$ cat src/rtl/vga_sync_gen.sv
// ---------------------------------------------------------------------------
// vga_sync_gen
//
// Programmable VGA timing generator. A pixel counter (h_cnt) and a line
// counter (v_cnt) walk the frame described by the latched timing config;
// the decoded sync, display-enable and coordinate outputs are registered,
// so they lag the counters by one clock.
//
// Timing changes are announced by flipping cfg_tgl_i. While idle a valid
// config is latched at once. While running it is only marked pending and
// is latched from the live hd_i..vb_i inputs at the next frame wrap, so a
// frame is never torn. A config with a zero display or retrace length is
// rejected with a one-cycle cfg_err_o pulse.
//
// Ports
//   clk_i          in   sole clock, rising edge
//   arstn_i        in   synchronous active-low reset
//   hd_i/hf_i/hr_i/hb_i  in  horizontal display/front porch/retrace/back
//                       porch, in pixels
//   vd_i/vf_i/vr_i/vb_i  in  vertical display/front porch/retrace/back
//                       porch, in lines
//   cfg_tgl_i      in   any level change announces new timing
//   en_i           in   run enable
//   hsync_o        out  horizontal sync, active level HSYNC_POL
//   vsync_o        out  vertical sync, active level VSYNC_POL
//   de_o           out  display enable
//   x_o, y_o       out  pixel coordinates
//   frame_start_o  out  one-cycle pulse for pixel (0,0)
//   cfg_err_o      out  one-cycle pulse when a config is rejected
// ---------------------------------------------------------------------------
module vga_sync_gen #(
    parameter int   VGA_MAX_H_WIDTH = 12,
    parameter int   VGA_MAX_V_WIDTH = 11,
    parameter logic HSYNC_POL       = 1'b1,
    parameter logic VSYNC_POL       = 1'b1
) (
    input  logic                       clk_i,
    input  logic                       arstn_i,
    input  logic [VGA_MAX_H_WIDTH-1:0] hd_i,
    input  logic [VGA_MAX_H_WIDTH-1:0] hf_i,
    input  logic [VGA_MAX_H_WIDTH-1:0] hr_i,
    input  logic [VGA_MAX_H_WIDTH-1:0] hb_i,
    input  logic [VGA_MAX_V_WIDTH-1:0] vd_i,
    input  logic [VGA_MAX_V_WIDTH-1:0] vf_i,
    input  logic [VGA_MAX_V_WIDTH-1:0] vr_i,
    input  logic [VGA_MAX_V_WIDTH-1:0] vb_i,
    input  logic                       cfg_tgl_i,
    input  logic                       en_i,
    output logic                       hsync_o,
    output logic                       vsync_o,
    output logic                       de_o,
    output logic [VGA_MAX_H_WIDTH-1:0] x_o,
    output logic [VGA_MAX_V_WIDTH-1:0] y_o,
    output logic                       frame_start_o,
    output logic                       cfg_err_o
);

    localparam int HW = VGA_MAX_H_WIDTH;
    localparam int VW = VGA_MAX_V_WIDTH;
    // Sum of four fields needs two extra bits to never overflow.
    localparam int HT = VGA_MAX_H_WIDTH + 2;
    localparam int VT = VGA_MAX_V_WIDTH + 2;

    localparam logic [HT-1:0] H_ONE = {{(HT-1){1'b0}}, 1'b1};
    localparam logic [VT-1:0] V_ONE = {{(VT-1){1'b0}}, 1'b1};

    localparam logic [0:0] ST_IDLE = 1'b0;
    localparam logic [0:0] ST_RUN  = 1'b1;

    // -----------------------------------------------------------------------
    // State
    // -----------------------------------------------------------------------
    logic [0:0]    state_q, state_d;
    logic [HT-1:0] h_cnt_q, h_cnt_d;
    logic [VT-1:0] v_cnt_q, v_cnt_d;
    logic          pend_q,  pend_d;
    logic          tgl_q;

    // Latched (active) timing config.
    logic [HW-1:0] hd_q, hf_q, hr_q, hb_q;
    logic [VW-1:0] vd_q, vf_q, vr_q, vb_q;
    logic          cfg_load;

    // Registered outputs.
    logic          hsync_q, vsync_q, de_q, fs_q, err_q, err_d;
    logic [HW-1:0] x_q;
    logic [VW-1:0] y_q;

    // -----------------------------------------------------------------------
    // Config event detection and validity
    // -----------------------------------------------------------------------
    logic cfg_evt;
    logic in_valid;
    logic held_valid;
    logic evt_ok;

    assign cfg_evt    = cfg_tgl_i ^ tgl_q;
    assign in_valid   = (hd_i != '0) && (hr_i != '0) &&
                        (vd_i != '0) && (vr_i != '0);
    // Reset zeroes the latched config, so this also encodes "a valid
    // config has been latched since reset".
    assign held_valid = (hd_q != '0) && (hr_q != '0) &&
                        (vd_q != '0) && (vr_q != '0);
    assign evt_ok     = cfg_evt && in_valid;

    // -----------------------------------------------------------------------
    // Frame geometry from the latched config, all in widened arithmetic
    // -----------------------------------------------------------------------
    logic [HT-1:0] hd_x, hs_start, hs_end, htot;
    logic [VT-1:0] vd_x, vs_start, vs_end, vtot;

    assign hd_x     = {2'b00, hd_q};
    assign hs_start = hd_x + {2'b00, hf_q};
    assign hs_end   = hs_start + {2'b00, hr_q};
    assign htot     = hs_end + {2'b00, hb_q};

    assign vd_x     = {2'b00, vd_q};
    assign vs_start = vd_x + {2'b00, vf_q};
    assign vs_end   = vs_start + {2'b00, vr_q};
    assign vtot     = vs_end + {2'b00, vb_q};

    logic h_last, v_last, frame_wrap;

    assign h_last     = (h_cnt_q == htot - H_ONE);
    assign v_last     = (v_cnt_q == vtot - V_ONE);
    assign frame_wrap = h_last && v_last;

    // -----------------------------------------------------------------------
    // Next-state logic
    // -----------------------------------------------------------------------
    always_comb begin
        // NOTE: every signal written here gets a default first, so no path
        // leaves one unassigned and no latch is inferred.
        state_d  = state_q;
        h_cnt_d  = h_cnt_q;
        v_cnt_d  = v_cnt_q;
        pend_d   = pend_q;
        cfg_load = 1'b0;
        err_d    = cfg_evt && !in_valid;

        case (state_q)
            ST_IDLE: begin
                h_cnt_d = '0;
                v_cnt_d = '0;
                if (evt_ok) begin
                    // Idle: nothing on screen to protect, take it now. The
                    // live inputs supersede anything still pending.
                    cfg_load = 1'b1;
                    pend_d   = 1'b0;
                    if (en_i) begin
                        state_d = ST_RUN;
                    end
                end else if (en_i) begin
                    if (pend_q) begin
                        // Resume with the config announced while running.
                        pend_d = 1'b0;
                        if (in_valid) begin
                            cfg_load = 1'b1;
                            state_d  = ST_RUN;
                        end else begin
                            err_d = 1'b1;
                            if (held_valid) begin
                                state_d = ST_RUN;
                            end
                        end
                    end else if (held_valid) begin
                        state_d = ST_RUN;
                    end
                end
            end

            ST_RUN: begin
                if (!en_i) begin
                    // Stop immediately; latched config and pending survive.
                    state_d = ST_IDLE;
                    h_cnt_d = '0;
                    v_cnt_d = '0;
                    if (evt_ok) begin
                        pend_d = 1'b1;
                    end
                end else begin
                    if (h_last) begin
                        h_cnt_d = '0;
                        if (v_last) begin
                            v_cnt_d = '0;
                        end else begin
                            v_cnt_d = v_cnt_q + V_ONE;
                        end
                    end else begin
                        h_cnt_d = h_cnt_q + H_ONE;
                    end

                    if (frame_wrap) begin
                        // An event landing on the wrap itself is honoured
                        // here too. Values come from the live inputs, so
                        // the last announcement in the frame wins.
                        if (pend_q || evt_ok) begin
                            pend_d = 1'b0;
                            if (in_valid) begin
                                cfg_load = 1'b1;
                            end else begin
                                err_d = 1'b1;
                            end
                        end
                    end else if (evt_ok) begin
                        pend_d = 1'b1;
                    end
                end
            end

            default: begin
                state_d = ST_IDLE;
                h_cnt_d = '0;
                v_cnt_d = '0;
            end
        endcase
    end

    // -----------------------------------------------------------------------
    // Output decode from the current counters
    // -----------------------------------------------------------------------
    logic run;
    logic de_c, hs_c, vs_c, fs_c;

    assign run  = (state_q == ST_RUN);
    assign de_c = (h_cnt_q < hd_x) && (v_cnt_q < vd_x);
    assign hs_c = (h_cnt_q >= hs_start) && (h_cnt_q < hs_end);
    assign vs_c = (v_cnt_q >= vs_start) && (v_cnt_q < vs_end);
    assign fs_c = (h_cnt_q == '0) && (v_cnt_q == '0);

    // -----------------------------------------------------------------------
    // Registers
    // -----------------------------------------------------------------------
    always_ff @(posedge clk_i) begin
        // NOTE: state is updated with non-blocking assignments so every
        // register samples values from before this edge.
        if (!arstn_i) begin
            state_q <= ST_IDLE;
            h_cnt_q <= '0;
            v_cnt_q <= '0;
            pend_q  <= 1'b0;
            tgl_q   <= 1'b0;
            // NOTE: the config registers are reset on purpose: a zeroed
            // config reads as invalid, which keeps the generator idle until
            // a fresh config event arrives after reset.
            hd_q    <= '0;
            hf_q    <= '0;
            hr_q    <= '0;
            hb_q    <= '0;
            vd_q    <= '0;
            vf_q    <= '0;
            vr_q    <= '0;
            vb_q    <= '0;
            hsync_q <= ~HSYNC_POL;
            vsync_q <= ~VSYNC_POL;
            de_q    <= 1'b0;
            x_q     <= '0;
            y_q     <= '0;
            fs_q    <= 1'b0;
            err_q   <= 1'b0;
        end else begin
            state_q <= state_d;
            h_cnt_q <= h_cnt_d;
            v_cnt_q <= v_cnt_d;
            pend_q  <= pend_d;
            tgl_q   <= cfg_tgl_i;
            err_q   <= err_d;

            if (cfg_load) begin
                hd_q <= hd_i;
                hf_q <= hf_i;
                hr_q <= hr_i;
                hb_q <= hb_i;
                vd_q <= vd_i;
                vf_q <= vf_i;
                vr_q <= vr_i;
                vb_q <= vb_i;
            end

            if (run) begin
                hsync_q <= hs_c ? HSYNC_POL : ~HSYNC_POL;
                vsync_q <= vs_c ? VSYNC_POL : ~VSYNC_POL;
                de_q    <= de_c;
                // Coordinates only matter inside the display area, which
                // always fits the narrower output width.
                x_q     <= h_cnt_q[HW-1:0];
                y_q     <= v_cnt_q[VW-1:0];
                fs_q    <= fs_c;
            end else begin
                hsync_q <= ~HSYNC_POL;
                vsync_q <= ~VSYNC_POL;
                de_q    <= 1'b0;
                x_q     <= '0;
                y_q     <= '0;
                fs_q    <= 1'b0;
            end
        end
    end

    assign hsync_o       = hsync_q;
    assign vsync_o       = vsync_q;
    assign de_o          = de_q;
    assign x_o           = x_q;
    assign y_o           = y_q;
    assign frame_start_o = fs_q;
    assign cfg_err_o     = err_q;

endmodule

$ cat config.mk
export PLATFORM = ihp-sg13g2
export DESIGN_NAME = vga_sync_gen
export DESIGN_NICKNAME = d
export VERILOG_FILES = /design/src/rtl/vga_sync_gen.sv
export SDC_FILE = /design/constraint.sdc
export NUM_CORES = 1
export LEC_CHECK = 0
export ABC_AREA = 1
export BUFFER_PORTS_ARGS = -buffer_cell sg13g2_buf_4
export CORE_MARGIN = 22
export CORE_UTILIZATION = 60
export DETAILED_ROUTE_END_ITERATION = 10
export PLACE_DENSITY = 0.92
export SLEW_MARGIN = 15
export SYNTH_ARGS = -nofsm -noshare
export SYNTH_HDL_FRONTEND = slang
export SYNTH_SLANG_ARGS = --single-unit
$ cat constraint.sdc
create_clock -name clk_i -period 9.5 [get_ports clk_i]
set_input_delay 1.425 -clock clk_i [delete_from_list [all_inputs] [get_ports clk_i]]
set_output_delay 1.425 -clock clk_i [all_outputs]
set_load 0.005 [all_outputs]
==> metrics.md, run 1 <==
| Metric | Value |
|---|---|
| Mapped Cells | 1,912 |
| Hold-fix buffers at CTS | 0 |
| Starting DRC count in detailed routing | 973 |
| Clock tree from TritonCTS | built |
| Number of primary I/O pins | 124 |
| Most common cell after layout, fill and taps aside | sg13g2_nand2_1 |
| Clock buffers created by TritonCTS | 49 |
| # Taps | 0 |
| Startpoint type of the worst setup path | flop |
| Delay of the slowest cell on the worst path | 260 ps |
| Min cycle time layout | 4420 ps |
| Post-route non-filler standard cell count | 2,204 |
| Endpoints failing setup | 0 |
| Total number of placement rows | 51 |
| Classification of the worst-slack hold path | flop to flop |
| Placed Cells incl. Taps | 2,145 |
| Clock Power Share | 29.4% |
| Unrepaired setup endpoints after global routing | no |
| Share of total power in combinational logic | 32.7% |
| Global route total overflow | 0 |
| Half-perimeter wire length after placement | 40.1 mm |
| Final Hold Vio Count | 0 |
| Final routed wire length divided by cell count | 22.7 um |
| FMAX | 0.226 GHz |
| Clock skew after layout | 16.5 ps |
| Critical Path Fanout Max | 8 |
| Count of nets after finishing | 2,292 |
| Final standard cell utilization of the core | 70.1% |
| Core region area | 0.0375 mm^2 |
| Gp weighted congestion | 0.537 |
| Port buffer count | 123 |
| Register share of total power | 38.0% |
| Diode count | 0 |
| Share of final-layout standard cells stronger than drive strength 1 | 17.4% |
| Required time of the critical path | 9760 ps |
| Max clock buf depth | 3 |
| Initial antenna violation count | 0 |
| CTS Root Buffer Type | sg13g2_buf_8 |
| Initial standard-cell utilization of the core | 60.6% |
| Final WL | 50.1 mm |
| Setup WS pre-CTS | 5260 ps |
| Most Frequent Cell on Critical Path | sg13g2_nand2_2 |
| Failing checks | fanout limit |
| Netlist area before placement | 0.0227 mm^2 |
| Cell variety after synth | 37 |
| Clock Sinks | 150 |
| Total of flip-flops plus latches after synthesis | 150 |
| Static Leakage | 871 nW |
| Average vias per placed instance | 5.84 |
| Setup slack after layout | 5080 ps |
| Number of slew-limit violations in the final report | 0 |
| Post-CTS setup repair buffer count | 0 |
| Maximum number of pins on one net before global-route repair | 17 |
| DIE AREA | 0.0569 mm^2 |
| Synthesized area divided by synthesized cell count | 11.9 um^2 |
| Endpoint kind of the worst setup timing path | flop |
| Relative slew slack | 82.5% |
| Sw power | 0.000734 W |
| Number of max-fanout violations in the final report | 1 |
| Area after detailed placement | 0.0247 mm^2 |
| Accumulated negative setup slack | 0 ps |
| Crit path kind | flop to flop |
| Global-route wire length before repair | 78.3 mm |
| Layout Cell Area excl Fill | 0.0263 mm^2 |
| P&R area growth vs syn | 15.6% |
| Die X | 239 um |
| Clock latency on the worst-skew pair | 380 ps |
| Period Utilization, post-route | 46.6% |
| Cell internal power dissipation | 0.00175 W |
| Die height | 239 um |
| Iteration count of the initial detailed-routing pass | 5 |
| Status | finished with violations |
| Clock-pin slew of the registers on the worst-case setup and hold paths | 30 ps |
| Number of warnings reported in the yosys synthesis log | 1 |
| Arrival @ worst endpoint | 4690 ps |
| Global routing usage summed across all routing layers | 11.5% |
| Number of global-route vias before repair | 12,200 |
| Largest voltage drop on the vdd net | 0.00238 V |
| Switching share of total power | 29.5% |
| Count of vias placed by the detailed router | 12,900 |
| Slowest cell on the critical path | sg13g2_dfrbpq_1 |
| Number of remaining DRC errors | 0 |
| Count of max-cap constraint violations | 0 |
| Slew at the pin closest to its max-slew limit | 439 ps |
| P per Cell Area | 94.7 mW/mm^2 |
| Resize count post-CTS | 0 |
| Most frequent cells in the layout | 437 x sg13g2_nand2_1, 303 x sg13g2_inv_1, 211 x sg13g2_nand3_1, 150 x sg13g2_dfrbpq_1, 150 x sg13g2_tiehi |
| Proportion of synthesized chip area in sequential cells | 32.3% |
| Post-detailed-route count of antenna-violating nets | 0 |
| CTS HTree Levels | 5 |
## metal layers
layer	wire, um	up-vias	track usage (%)
Metal1	-	6472	-
Metal2	24800	5706	29.1
Metal3	21100	692	17.5
Metal4	4140	2	0.641
Metal5	29	-	0
## sequential cells by signal, indices dropped and copies added, names as in the netlist
signal         flops
frame_start_o      1
cfg_err_o          1
vf_q              11
vr_q              11
vb_q              11
x_o               12
run                1
vsync_o            1
y_o               11
pend_q             1
hb_q              12
vd_q              11
hf_q              12
hr_q              12
de_o               1
hsync_o            1
v_cnt_q           13
hd_q              12
tgl_q              1
h_cnt_q           14
## cell usage after synthesis
library cell / instances / area [um^2]
sg13g2_inv_4: 2 / 21.8
sg13g2_a221oi_1: 9 / 131
sg13g2_nand2_1: 437 / 3170
sg13g2_nand3b_1: 6 / 76.2
sg13g2_nor2b_1: 51 / 463
sg13g2_and2_1: 5 / 45.4
sg13g2_or3_1: 1 / 12.7
sg13g2_or4_1: 1 / 14.5
sg13g2_buf_8: 14 / 330
sg13g2_a21oi_2: 3 / 43.5
sg13g2_o21ai_1: 44 / 399
sg13g2_inv_2: 12 / 87.1
sg13g2_nor4_1: 8 / 87.1
sg13g2_nor3_2: 1 / 16.3
sg13g2_dfrbpq_1: 150 / 7350
sg13g2_xnor2_1: 53 / 769
sg13g2_nor2_1: 135 / 980
sg13g2_or2_1: 1 / 9.07
sg13g2_a21o_1: 4 / 50.8
sg13g2_a21oi_1: 43 / 390
sg13g2_nand2b_1: 34 / 308
sg13g2_tiehi: 1 / 7.26
sg13g2_buf_4: 7 / 102
sg13g2_nand3_1: 211 / 1910
sg13g2_nand4_1: 28 / 305
sg13g2_nand2_2: 116 / 1260
sg13g2_nand2b_2: 17 / 247
sg13g2_buf_2: 8 / 72.6
sg13g2_nor2b_2: 55 / 699
sg13g2_a22oi_1: 29 / 315
sg13g2_nor3_1: 42 / 381
sg13g2_inv_1: 293 / 1590
sg13g2_buf_16: 8 / 363
sg13g2_xor2_1: 10 / 145
sg13g2_buf_1: 67 / 486
sg13g2_nor2_2: 5 / 54.4
sg13g2_and3_1: 1 / 12.7
## critical path: cells and delay by family, from the launching register on
family | cells | cell delay (ps)
AOI/OAI and AO/OA | 3 | 460
xor gates and xnor gates | 1 | 230
buffers and inverters | 5 | 890
DFF | 1 | 260
and+or+nand+nor | 27 | 2470
## cells by family after synthesis
kind of cell    count (synthesis)  share of synthesized area [%]
xor+xnor                       63                           4.03
flops                         150                           32.3
other cells                     1                         0.0320
simple gates                 1155                           44.3
buf+inv                       411                           13.5
compound gates                132                           5.85
## path summary, 6_finish.rpt
path / start / endpoint / slack (ps) / cells past startpoint
setup / recovery: hd_q[1]$_SDFFE_PN0P_ / hf_q[7]$_SDFFE_PN0P_ / 5080 / 36
hold / removal: h_cnt_q[0]$_SDFF_PP0_ / h_cnt_q[0]$_SDFF_PP0_ / 330 / 1
setup reg to reg: hd_q[1]$_SDFFE_PN0P_ / hf_q[7]$_SDFFE_PN0P_ / 5080 / 36
hold reg to reg: h_cnt_q[0]$_SDFF_PP0_ / h_cnt_q[0]$_SDFF_PP0_ / 330 / 1
## power groups by stage
stage	sequential (W)	combinational (W)	clock, W
after floorplan	0.000937	0.000679	0
after global placement	0.000949	0.000741	0
after detailed placement	0.000951	0.000780	0
after CTS	0.000944	0.000795	0.000732
after global routing	0.000948	0.000887	0.000764
final	0.000945	0.000813	0.000731
## metrics by stage
| step | hold WS [ps] | total power (W) |
|---|---|---|
| 2_1_floorplan | 288 | 0.00162 |
| 3_3_place_gp | 308 | 0.00169 |
| 3_5_place_dp | 315 | 0.00173 |
| 4_1_cts | 322 | 0.00247 |
| 5_1_grt | 342 | 0.00260 |
| 6_report | 333 | 0.00249 |
## area by class of cell
cell class	instances	area (um^2)
timing repair buffer	188	2260
inverter	307	1700
sequential	150	7350
clock buffer	49	1500
multi-input combinational	1350	12300
fill	1853	11200
clock inverter	10	54.4
tie	150	1090
(Power assumes the default switching activity.)
==> run 2, diff against run 1 <==
Settings changed: CORE_UTILIZATION 60 to 56, PLACE_DENSITY 0.92 to 0.91.
Clock period 9.5 ns to 3.7 ns, I/O delays scaled along.
==> run 2 against run 1 <==
Global-route usage down 0.76 points. Critical path depth up 1. Largest cell class unchanged. Sequential cell count unchanged. Clock power rose to 2.6 times the previous value. Combinational power rose to 3.2 times the previous value. Total power rose to 2.8 times the previous value. Sequential power rose to 2.6 times the previous value. Clock-buffer cell count unchanged. First-iteration DRC count up 58%. Non-clock buffer count up 148. The run ends with fanout limit, setup timing unresolved. Cell count up 6.7%.
==> metrics.md, run 2 (synthesized netlist as in run 1, its figures left out) <==
| Metric | Value |
|---|---|
| Clock Power Share | 27.4% (-2.0 points) |
| Global routing usage summed across all routing layers | 10.7% (-0.76 points) |
| Endpoints failing setup | 98 (+98) |
| DIE AREA | 0.0602 mm^2 (+5.8%) |
| Critical path origin | hd_q[2]$_SDFFE_PN0P_ |
| Count of nets after finishing | 2,440 (+6.5%) |
| Clock latency on the worst-skew pair | 380 ps (about the same) |
| Static Leakage | 995 nW (+14%) |
| Initial antenna violation count | 0 (unchanged) |
| Count of max-cap constraint violations | 0 (unchanged) |
| Iteration count of the initial detailed-routing pass | 5 (unchanged) |
| Hold-fix buffers at CTS | 0 (unchanged) |
| Global route total overflow | 0 (unchanged) |
| Area after detailed placement | 0.0248 mm^2 (+0.41%) |
| Classification of the worst-slack hold path | flop to flop |
| Delay of the slowest cell on the worst path | 210 ps (-50 ps) |
| P per Cell Area | 243 mW/mm^2 (+160%) |
| Slowest cell on the critical path | sg13g2_dfrbpq_2 |
| Port buffer count | 123 (unchanged) |
| Gp weighted congestion | 0.527 (-1.8%) |
| CTS HTree Levels | 5 (unchanged) |
| Cell internal power dissipation | 0.00479 W (+170%) |
| Most frequent cells in the layout | 357 x sg13g2_nand2_1, 300 x sg13g2_inv_1, 211 x sg13g2_nand3_1, 196 x sg13g2_nand2_2, 161 x sg13g2_buf_1 |
| Die height | 245 um (+2.9%) |
| Startpoint of the worst-slack reg-to-reg timing path | hd_q[2]$_SDFFE_PN0P_ |
| Unrepaired setup endpoints after global routing | yes |
| Slew at the pin closest to its max-slew limit | 515 ps (+76.4 ps) |
| Number of max-fanout violations in the final report | 1 (unchanged) |
| Starting DRC count in detailed routing | 1,535 (+58%) |
| Clock tree from TritonCTS | built |
| Maximum number of pins on one net before global-route repair | 17 (unchanged) |
| Largest voltage drop on the vdd net | 0.00517 V (+120%) |
| Share of total power in combinational logic | 37.6% (+4.9 points) |
| Arrival @ worst endpoint | 4240 ps (-450 ps) |
| Global-route wire length before repair | 77.7 mm (-0.75%) |
| Max clock buf depth | 3 (unchanged) |
| Switching share of total power | 31.2% (+1.6 points) |
| Register name with the most flops | h_cnt_q |
| Number of remaining DRC errors | 0 (unchanged) |
| Clock buffers created by TritonCTS | 49 (unchanged) |
| Number of primary I/O pins | 124 (unchanged) |
| Total number of placement rows | 53 (+3.9%) |
| Number of global-route vias before repair | 12,300 (+0.53%) |
| Final WL | 60.2 mm (+20%) |
| Final routed wire length divided by cell count | 25.6 um (+13%) |
| Most common cell after layout, fill and taps aside | sg13g2_nand2_1 |
| Critical Path Fanout Max | 7 (-1) |
| Core region area | 0.0403 mm^2 (+7.5%) |
| Diode count | 0 (unchanged) |
| Number of slew-limit violations in the final report | 0 (unchanged) |
| # Taps | 0 (unchanged) |
| CTS Root Buffer Type | sg13g2_buf_8 |
| Accumulated negative setup slack | -19,540 ps (-19,540 ps) |
| FMAX | 0.252 GHz (+11%) |
| Clock-pin slew of the registers on the worst-case setup and hold paths | 30 ps (about the same) |
| Half-perimeter wire length after placement | 39.8 mm (-0.76%) |
| Cell class contributing the biggest share of worst-path delay | simple AND/OR/NAND/NOR gates |
| Min cycle time layout | 3970 ps (-449 ps) |
| Number of flip-flops in the largest register | 14 (unchanged) |
| Count of vias placed by the detailed router | 14,700 (+14%) |
| Post-detailed-route count of antenna-violating nets | 0 (unchanged) |
| Sum of Metal4 wire segment lengths after detailed routing | 9.02 mm (+120%) |
| Setup WS pre-CTS | -130 ps (-5390 ps) |
| Endpoint kind of the worst setup timing path | flop |
| Period Utilization, post-route | 107% (+61 points) |
| Final Hold Vio Count | 0 (unchanged) |
| Critical hold path startpoint | h_cnt_q[0]$_SDFF_PP0_ |
| Initial standard-cell utilization of the core | 56.4% (-4.2 points) |
| Length of routed wiring on Metal2 | 27.8 mm (+12%) |
| Register share of total power | 35.0% (-3.0 points) |
| Largest registers | h_cnt_q (14), v_cnt_q (13) |
| Status | finished with violations |
| Average vias per placed instance | 6.24 (+6.9%) |
| Clock Sinks | 150 (unchanged) |
| P&R area growth vs syn | 26.2% |
| Required time of the critical path | 3960 ps (-5800 ps) |
| Routed Metal3 length | 23.1 mm (+9.4%) |
| Failing checks | fanout limit, setup timing |
| Setup slack after layout | -274 ps (-5350 ps) |
| Die X | 245 um (+2.9%) |
| Crit path kind | flop to flop |
| Relative slew slack | 79.5% (-3.0 points) |
| Startpoint type of the worst setup path | flop |
| Layout Cell Area excl Fill | 0.0287 mm^2 (+9.1%) |
| Final standard cell utilization of the core | 71.1% (+1.1 points) |
| Share of final-layout standard cells stronger than drive strength 1 | 24.1% (+6.8 points) |
| Buf/Inv on CP | 8 (+3) |
| Sw power | 0.00217 W (+200%) |
| Clock skew after layout | 10.2 ps (-6.31 ps) |
[run 2: metrics by stage]
| stage | hold WS [ps] | cells | power (W) |
|---|---|---|---|
| 3_5_place_dp | 308 | 2146 | 0.00445 |
| 2_1_floorplan | 288 | 2061 | 0.00415 |
| 6_report | 317 | 2352 | 0.00696 |
| 4_1_cts | 316 | 2226 | 0.00637 |
| 3_3_place_gp | 309 | 2146 | 0.00436 |
| 5_1_grt | 329 | 2352 | 0.00724 |
[run 2: layout make-up]
type	count	area (um^2)
clock buffer	49	1500
clock inverter	10	54.4
fill	1651	11600
inverter	307	1710
multi-input combinational	1350	12800
sequential	150	7360
tie	150	1090
timing repair buffer	336	4170
[run 2: what timing repair did]
| action | 4_1_cts | 5_1_grt |
|---|---|---|
| endpoints found under the setup margin | 86 | 121 |
| pin swaps | 7 | 85 |
| setup buffers | 21 | 133 |
| gates resized for setup | 8 | 204 |
| cloned | 0 | 0 |
[run 2: power by group through the flow]
| stage | combinational [W] | clock (W) | sequential (W) |
|---|---|---|---|
| detailed placement | 0.00201 | 0 | 0.00244 |
| CTS | 0.00204 | 0.00190 | 0.00243 |
| global placement | 0.00192 | 0 | 0.00244 |
| global route | 0.00281 | 0.00199 | 0.00244 |
| floorplan | 0.00174 | 0 | 0.00241 |
| finish | 0.00261 | 0.00191 | 0.00243 |
[run 2: worst register-to-register path: cells and delay by family, from the launching register on]
family	cells	stage delay (ps)
simple gates	27	2630
buf+inv	8	780
xor+xnor	2	260
flops	1	210
[run 2: worst paths after layout]
| check | endpoint | slack [ps] | cells after the start |
|---|---|---|---|
| min reg2reg | h_cnt_q[0]$_SDFF_PP0_ | 320 | 1 |
| max reg2reg | vr_q[2]$_SDFFE_PN0P_ | -270 | 37 |
| max | vr_q[2]$_SDFFE_PN0P_ | -270 | 37 |
| min | h_cnt_q[0]$_SDFF_PP0_ | 320 | 1 |
[run 2: layer usage]
metal / vias up / part of all wire, % / global-route usage, %
Metal3: 1377 / 38 / 16.3
Metal2: 6496 / 46 / 27.5
Metal1: 6766 / - / -
Metal4: 43 / 15 / 0.330
Metal5: - / 0.46 / 0
==> run 3, diff against run 2 <==
Settings changed: RECOVER_POWER from default to 50.
==> run 3 against run 2 <==
The flow still finishes with violations (fanout limit, setup timing). Combinational power about the same. Wire length about the same. Sequential power about the same. Total power about the same. Clock power about the same. Clock-buffer cell count unchanged. Hold slack better by 3.3 ps. Cell count unchanged. Sequential share of layout area about the same. Highest routed layer unchanged.
==> metrics.md, run 3 (synthesized netlist as in run 1, its figures left out) <==
| Metric | Value |
|---|---|
| Clock buffers created by TritonCTS | 49 (unchanged) |
| Die height | 245 um (unchanged) |
| Most common cell after layout, fill and taps aside | sg13g2_nand2_1 |
| Clock skew after layout | 11.9 ps (+1.73 ps) |
| Total number of placement rows | 53 (unchanged) |
| R2r endpoint | hb_q[5]$_SDFFE_PN0P_ |
| Number of cells on the critical path | 37 (unchanged) |
| Average vias per placed instance | 6.22 (-0.32%) |
| Final WL | 60.3 mm (about the same) |
| Largest registers | h_cnt_q (14), v_cnt_q (13) |
| Number of fill cells in the layout | 1,652 (+0.061%) |
| # Taps | 0 (unchanged) |
| Hold-fix buffers at CTS | 0 (unchanged) |
| Status | finished with violations |
| CTS HTree Levels | 5 (unchanged) |
| Classification of the worst-slack hold path | flop to flop |
| Count of max-cap constraint violations | 0 (unchanged) |
| GR Layer Usage Metal2 | 27.5% (unchanged) |
| Metal3 Resource Use GR | 16.3% (unchanged) |
| Global routing usage summed across all routing layers | 10.7% (unchanged) |
| Max clock buf depth | 3 (unchanged) |
| Endpoints failing setup | 98 (unchanged) |
| Global-route wire length before repair | 77.7 mm (unchanged) |
| Setup crit end | hb_q[5]$_SDFFE_PN0P_ |
| Global Route Metal4 Usage | 0.330% (unchanged) |
| Accumulated negative setup slack | -20,510 ps (-972 ps) |
| Initial standard-cell utilization of the core | 56.4% (unchanged) |
| Setup slack after layout | -290 ps (-16.0 ps) |
| Cell class contributing the biggest share of worst-path delay | simple AND/OR/NAND/NOR gates |
| Most Frequent Cell on Critical Path | sg13g2_nand2_2 |
| Largest voltage drop on the vdd net | 0.00518 V (+0.20%) |
| Number of slew-limit violations in the final report | 0 (unchanged) |
| Setup WS pre-CTS | -130 ps (unchanged) |
| Core region area | 0.0403 mm^2 (unchanged) |
| Reg-to-reg setup timing slack | -290 ps (-20 ps) |
| Number of max-fanout violations in the final report | 1 (unchanged) |
| Number of remaining DRC errors | 0 (unchanged) |
| Period Utilization, post-route | 108% (+0.43 points) |
| Relative slew slack | 79.6% (+0.11 points) |
| FMAX | 0.251 GHz (-0.40%) |
| Endpoint kind of the worst setup timing path | flop |
| Depth of the worst register-to-register path | 37 (unchanged) |
| Critical path origin | hd_q[2]$_SDFFE_PN0P_ |
| Clock-pin slew of the registers on the worst-case setup and hold paths | 30 ps (about the same) |
| Final routed wire length divided by cell count | 25.6 um (about the same) |
| Half-perimeter wire length after placement | 39.8 mm (unchanged) |
| Maximum number of pins on one net before global-route repair | 17 (unchanged) |
| Count of vias placed by the detailed router | 14,600 (-0.32%) |
| Buf/Inv on CP | 8 (unchanged) |
| Startpoint of the worst-slack reg-to-reg timing path | hd_q[2]$_SDFFE_PN0P_ |
| Number of primary I/O pins | 124 (unchanged) |
| Diode count | 0 (unchanged) |
| Global route total overflow | 0 (unchanged) |
| Die X | 245 um (unchanged) |
| Busiest layer in global routing | Metal2 |
| Number of global-route vias before repair | 12,300 (unchanged) |
| Initial antenna violation count | 0 (unchanged) |
| Share of final-layout standard cells stronger than drive strength 1 | 22.9% (-1.2 points) |
| Critical Path Fanout Max | 7 (unchanged) |
| Min cycle time layout | 3990 ps (+16.0 ps) |
| Hold slack | 320 ps (+3.32 ps) |
| Crit path kind | flop to flop |
| Count of nets after finishing | 2,440 (unchanged) |
| Slowest cell on the critical path | sg13g2_dfrbpq_2 |
| Slew at the pin closest to its max-slew limit | 512 ps (-2.72 ps) |
| Clock latency on the worst-skew pair | 380 ps (about the same) |
| Failing checks | fanout limit, setup timing |
| P&R area growth vs syn | 26.1% (about the same) |
| Number of flip-flops in the largest register | 14 (unchanged) |
| Startpoint type of the worst setup path | flop |
| DIE AREA | 0.0602 mm^2 (unchanged) |
| Starting DRC count in detailed routing | 1,458 (-5.0%) |
| Post-detailed-route count of antenna-violating nets | 0 (unchanged) |
| Register name with the most flops | h_cnt_q |
| Iteration count of the initial detailed-routing pass | 5 (unchanged) |
| Required time of the critical path | 3930 ps (-30 ps) |
| Static Leakage | 990 nW (-0.50%) |
| Clock Sinks | 150 (unchanged) |
| CTS Root Buffer Type | sg13g2_buf_8 |
| Clock tree from TritonCTS | built |
| Gp weighted congestion | 0.527 (unchanged) |
| Final Hold Vio Count | 0 (unchanged) |
| Most frequent cells in the layout | 357 x sg13g2_nand2_1, 300 x sg13g2_inv_1, 211 x sg13g2_nand3_1, 196 x sg13g2_nand2_2, 162 x sg13g2_buf_1 |
| Unrepaired setup endpoints after global routing | yes |
| Delay of the slowest cell on the worst path | 210 ps (about the same) |
| Port buffer count | 123 (unchanged) |
| Arrival @ worst endpoint | 4220 ps (-20 ps) |
| P per Cell Area | 243 mW/mm^2 (about the same) |
-- run 3: cell types whose count changed in the layout (fill, tap and decap cells not counted), sizes merged --
cell         change
dlygate4sd2     +28
buf             -28
-- run 3: what timing repair did --
action                     4_1_cts  5_1_grt
gates cloned                     0        0
setup buffers                   21      133
resized for setup                8      204
setup endpoints to repair       86      121
pin swaps                        7       85
-- run 3: worst min path at each step --
| stage | start | endpoint | slack, ps | cells past startpoint |
|---|---|---|---|---|
| after floorplan | pend_q$_SDFFE_PN0P_ | cfg_err_o$_SDFF_PN0_ | 290 | 2 |
| after global placement | h_cnt_q[0]$_SDFF_PP0_ | h_cnt_q[0]$_SDFF_PP0_ | 310 | 1 |
| after detailed placement | h_cnt_q[0]$_SDFF_PP0_ | h_cnt_q[0]$_SDFF_PP0_ | 310 | 1 |
| after CTS | h_cnt_q[0]$_SDFF_PP0_ | h_cnt_q[0]$_SDFF_PP0_ | 320 | 1 |
| after global routing | cfg_tgl_i | tgl_q$_SDFF_PN0_ | 330 | 3 |
| final | h_cnt_q[0]$_SDFF_PP0_ | h_cnt_q[0]$_SDFF_PP0_ | 320 | 1 |
-- run 3: metal layers --
metal / vias up / wire, um
Metal5: - / 240
Metal4: 41 / 8940
Metal3: 1311 / 23200
Metal2: 6517 / 27900
Metal1: 6766 / -
-- run 3: final cells by class --
type | count | area [um^2] | share of cell area, %
Sequential cell | 150 | 7360 | 25.7
Clock inverter | 10 | 54.4 | 0.190
Timing Repair Buffer | 336 | 4170 | 14.5
Tie cell | 150 | 1090 | 3.80
Inverter | 307 | 1710 | 5.97
Clock buffer | 49 | 1500 | 5.25
Multi-Input combinational cell | 1350 | 12800 | 44.5
-- run 3: metrics by stage --
step	area (um^2)	cells	utilization (%)	power [W]
2_1_floorplan	23800	2061	-	0.00415
3_3_place_gp	24800	2146	61.6	0.00436
3_5_place_dp	24800	2146	61.6	0.00445
4_1_cts	26600	2226	65.9	0.00637
5_1_grt	28600	2352	71.1	0.00724
6_report	28600	2352	71.1	0.00695
-- run 3: worst register-to-register path: cells and delay by family, from the launching register on --
kind                   cells  stage delay, ps
XOR/XNOR                   2             240
buffers and inverters      8             760
flip-flops                 1             210
AND/OR/NAND/NOR           27            2670
-- run 3: report_power, final --
part	internal (W)	total, W	switching, W
Sequential	0.00236	0.00243	0.0000745
Combinational	0.00114	0.00261	0.00147
Clock	0.00129	0.00191	0.000616
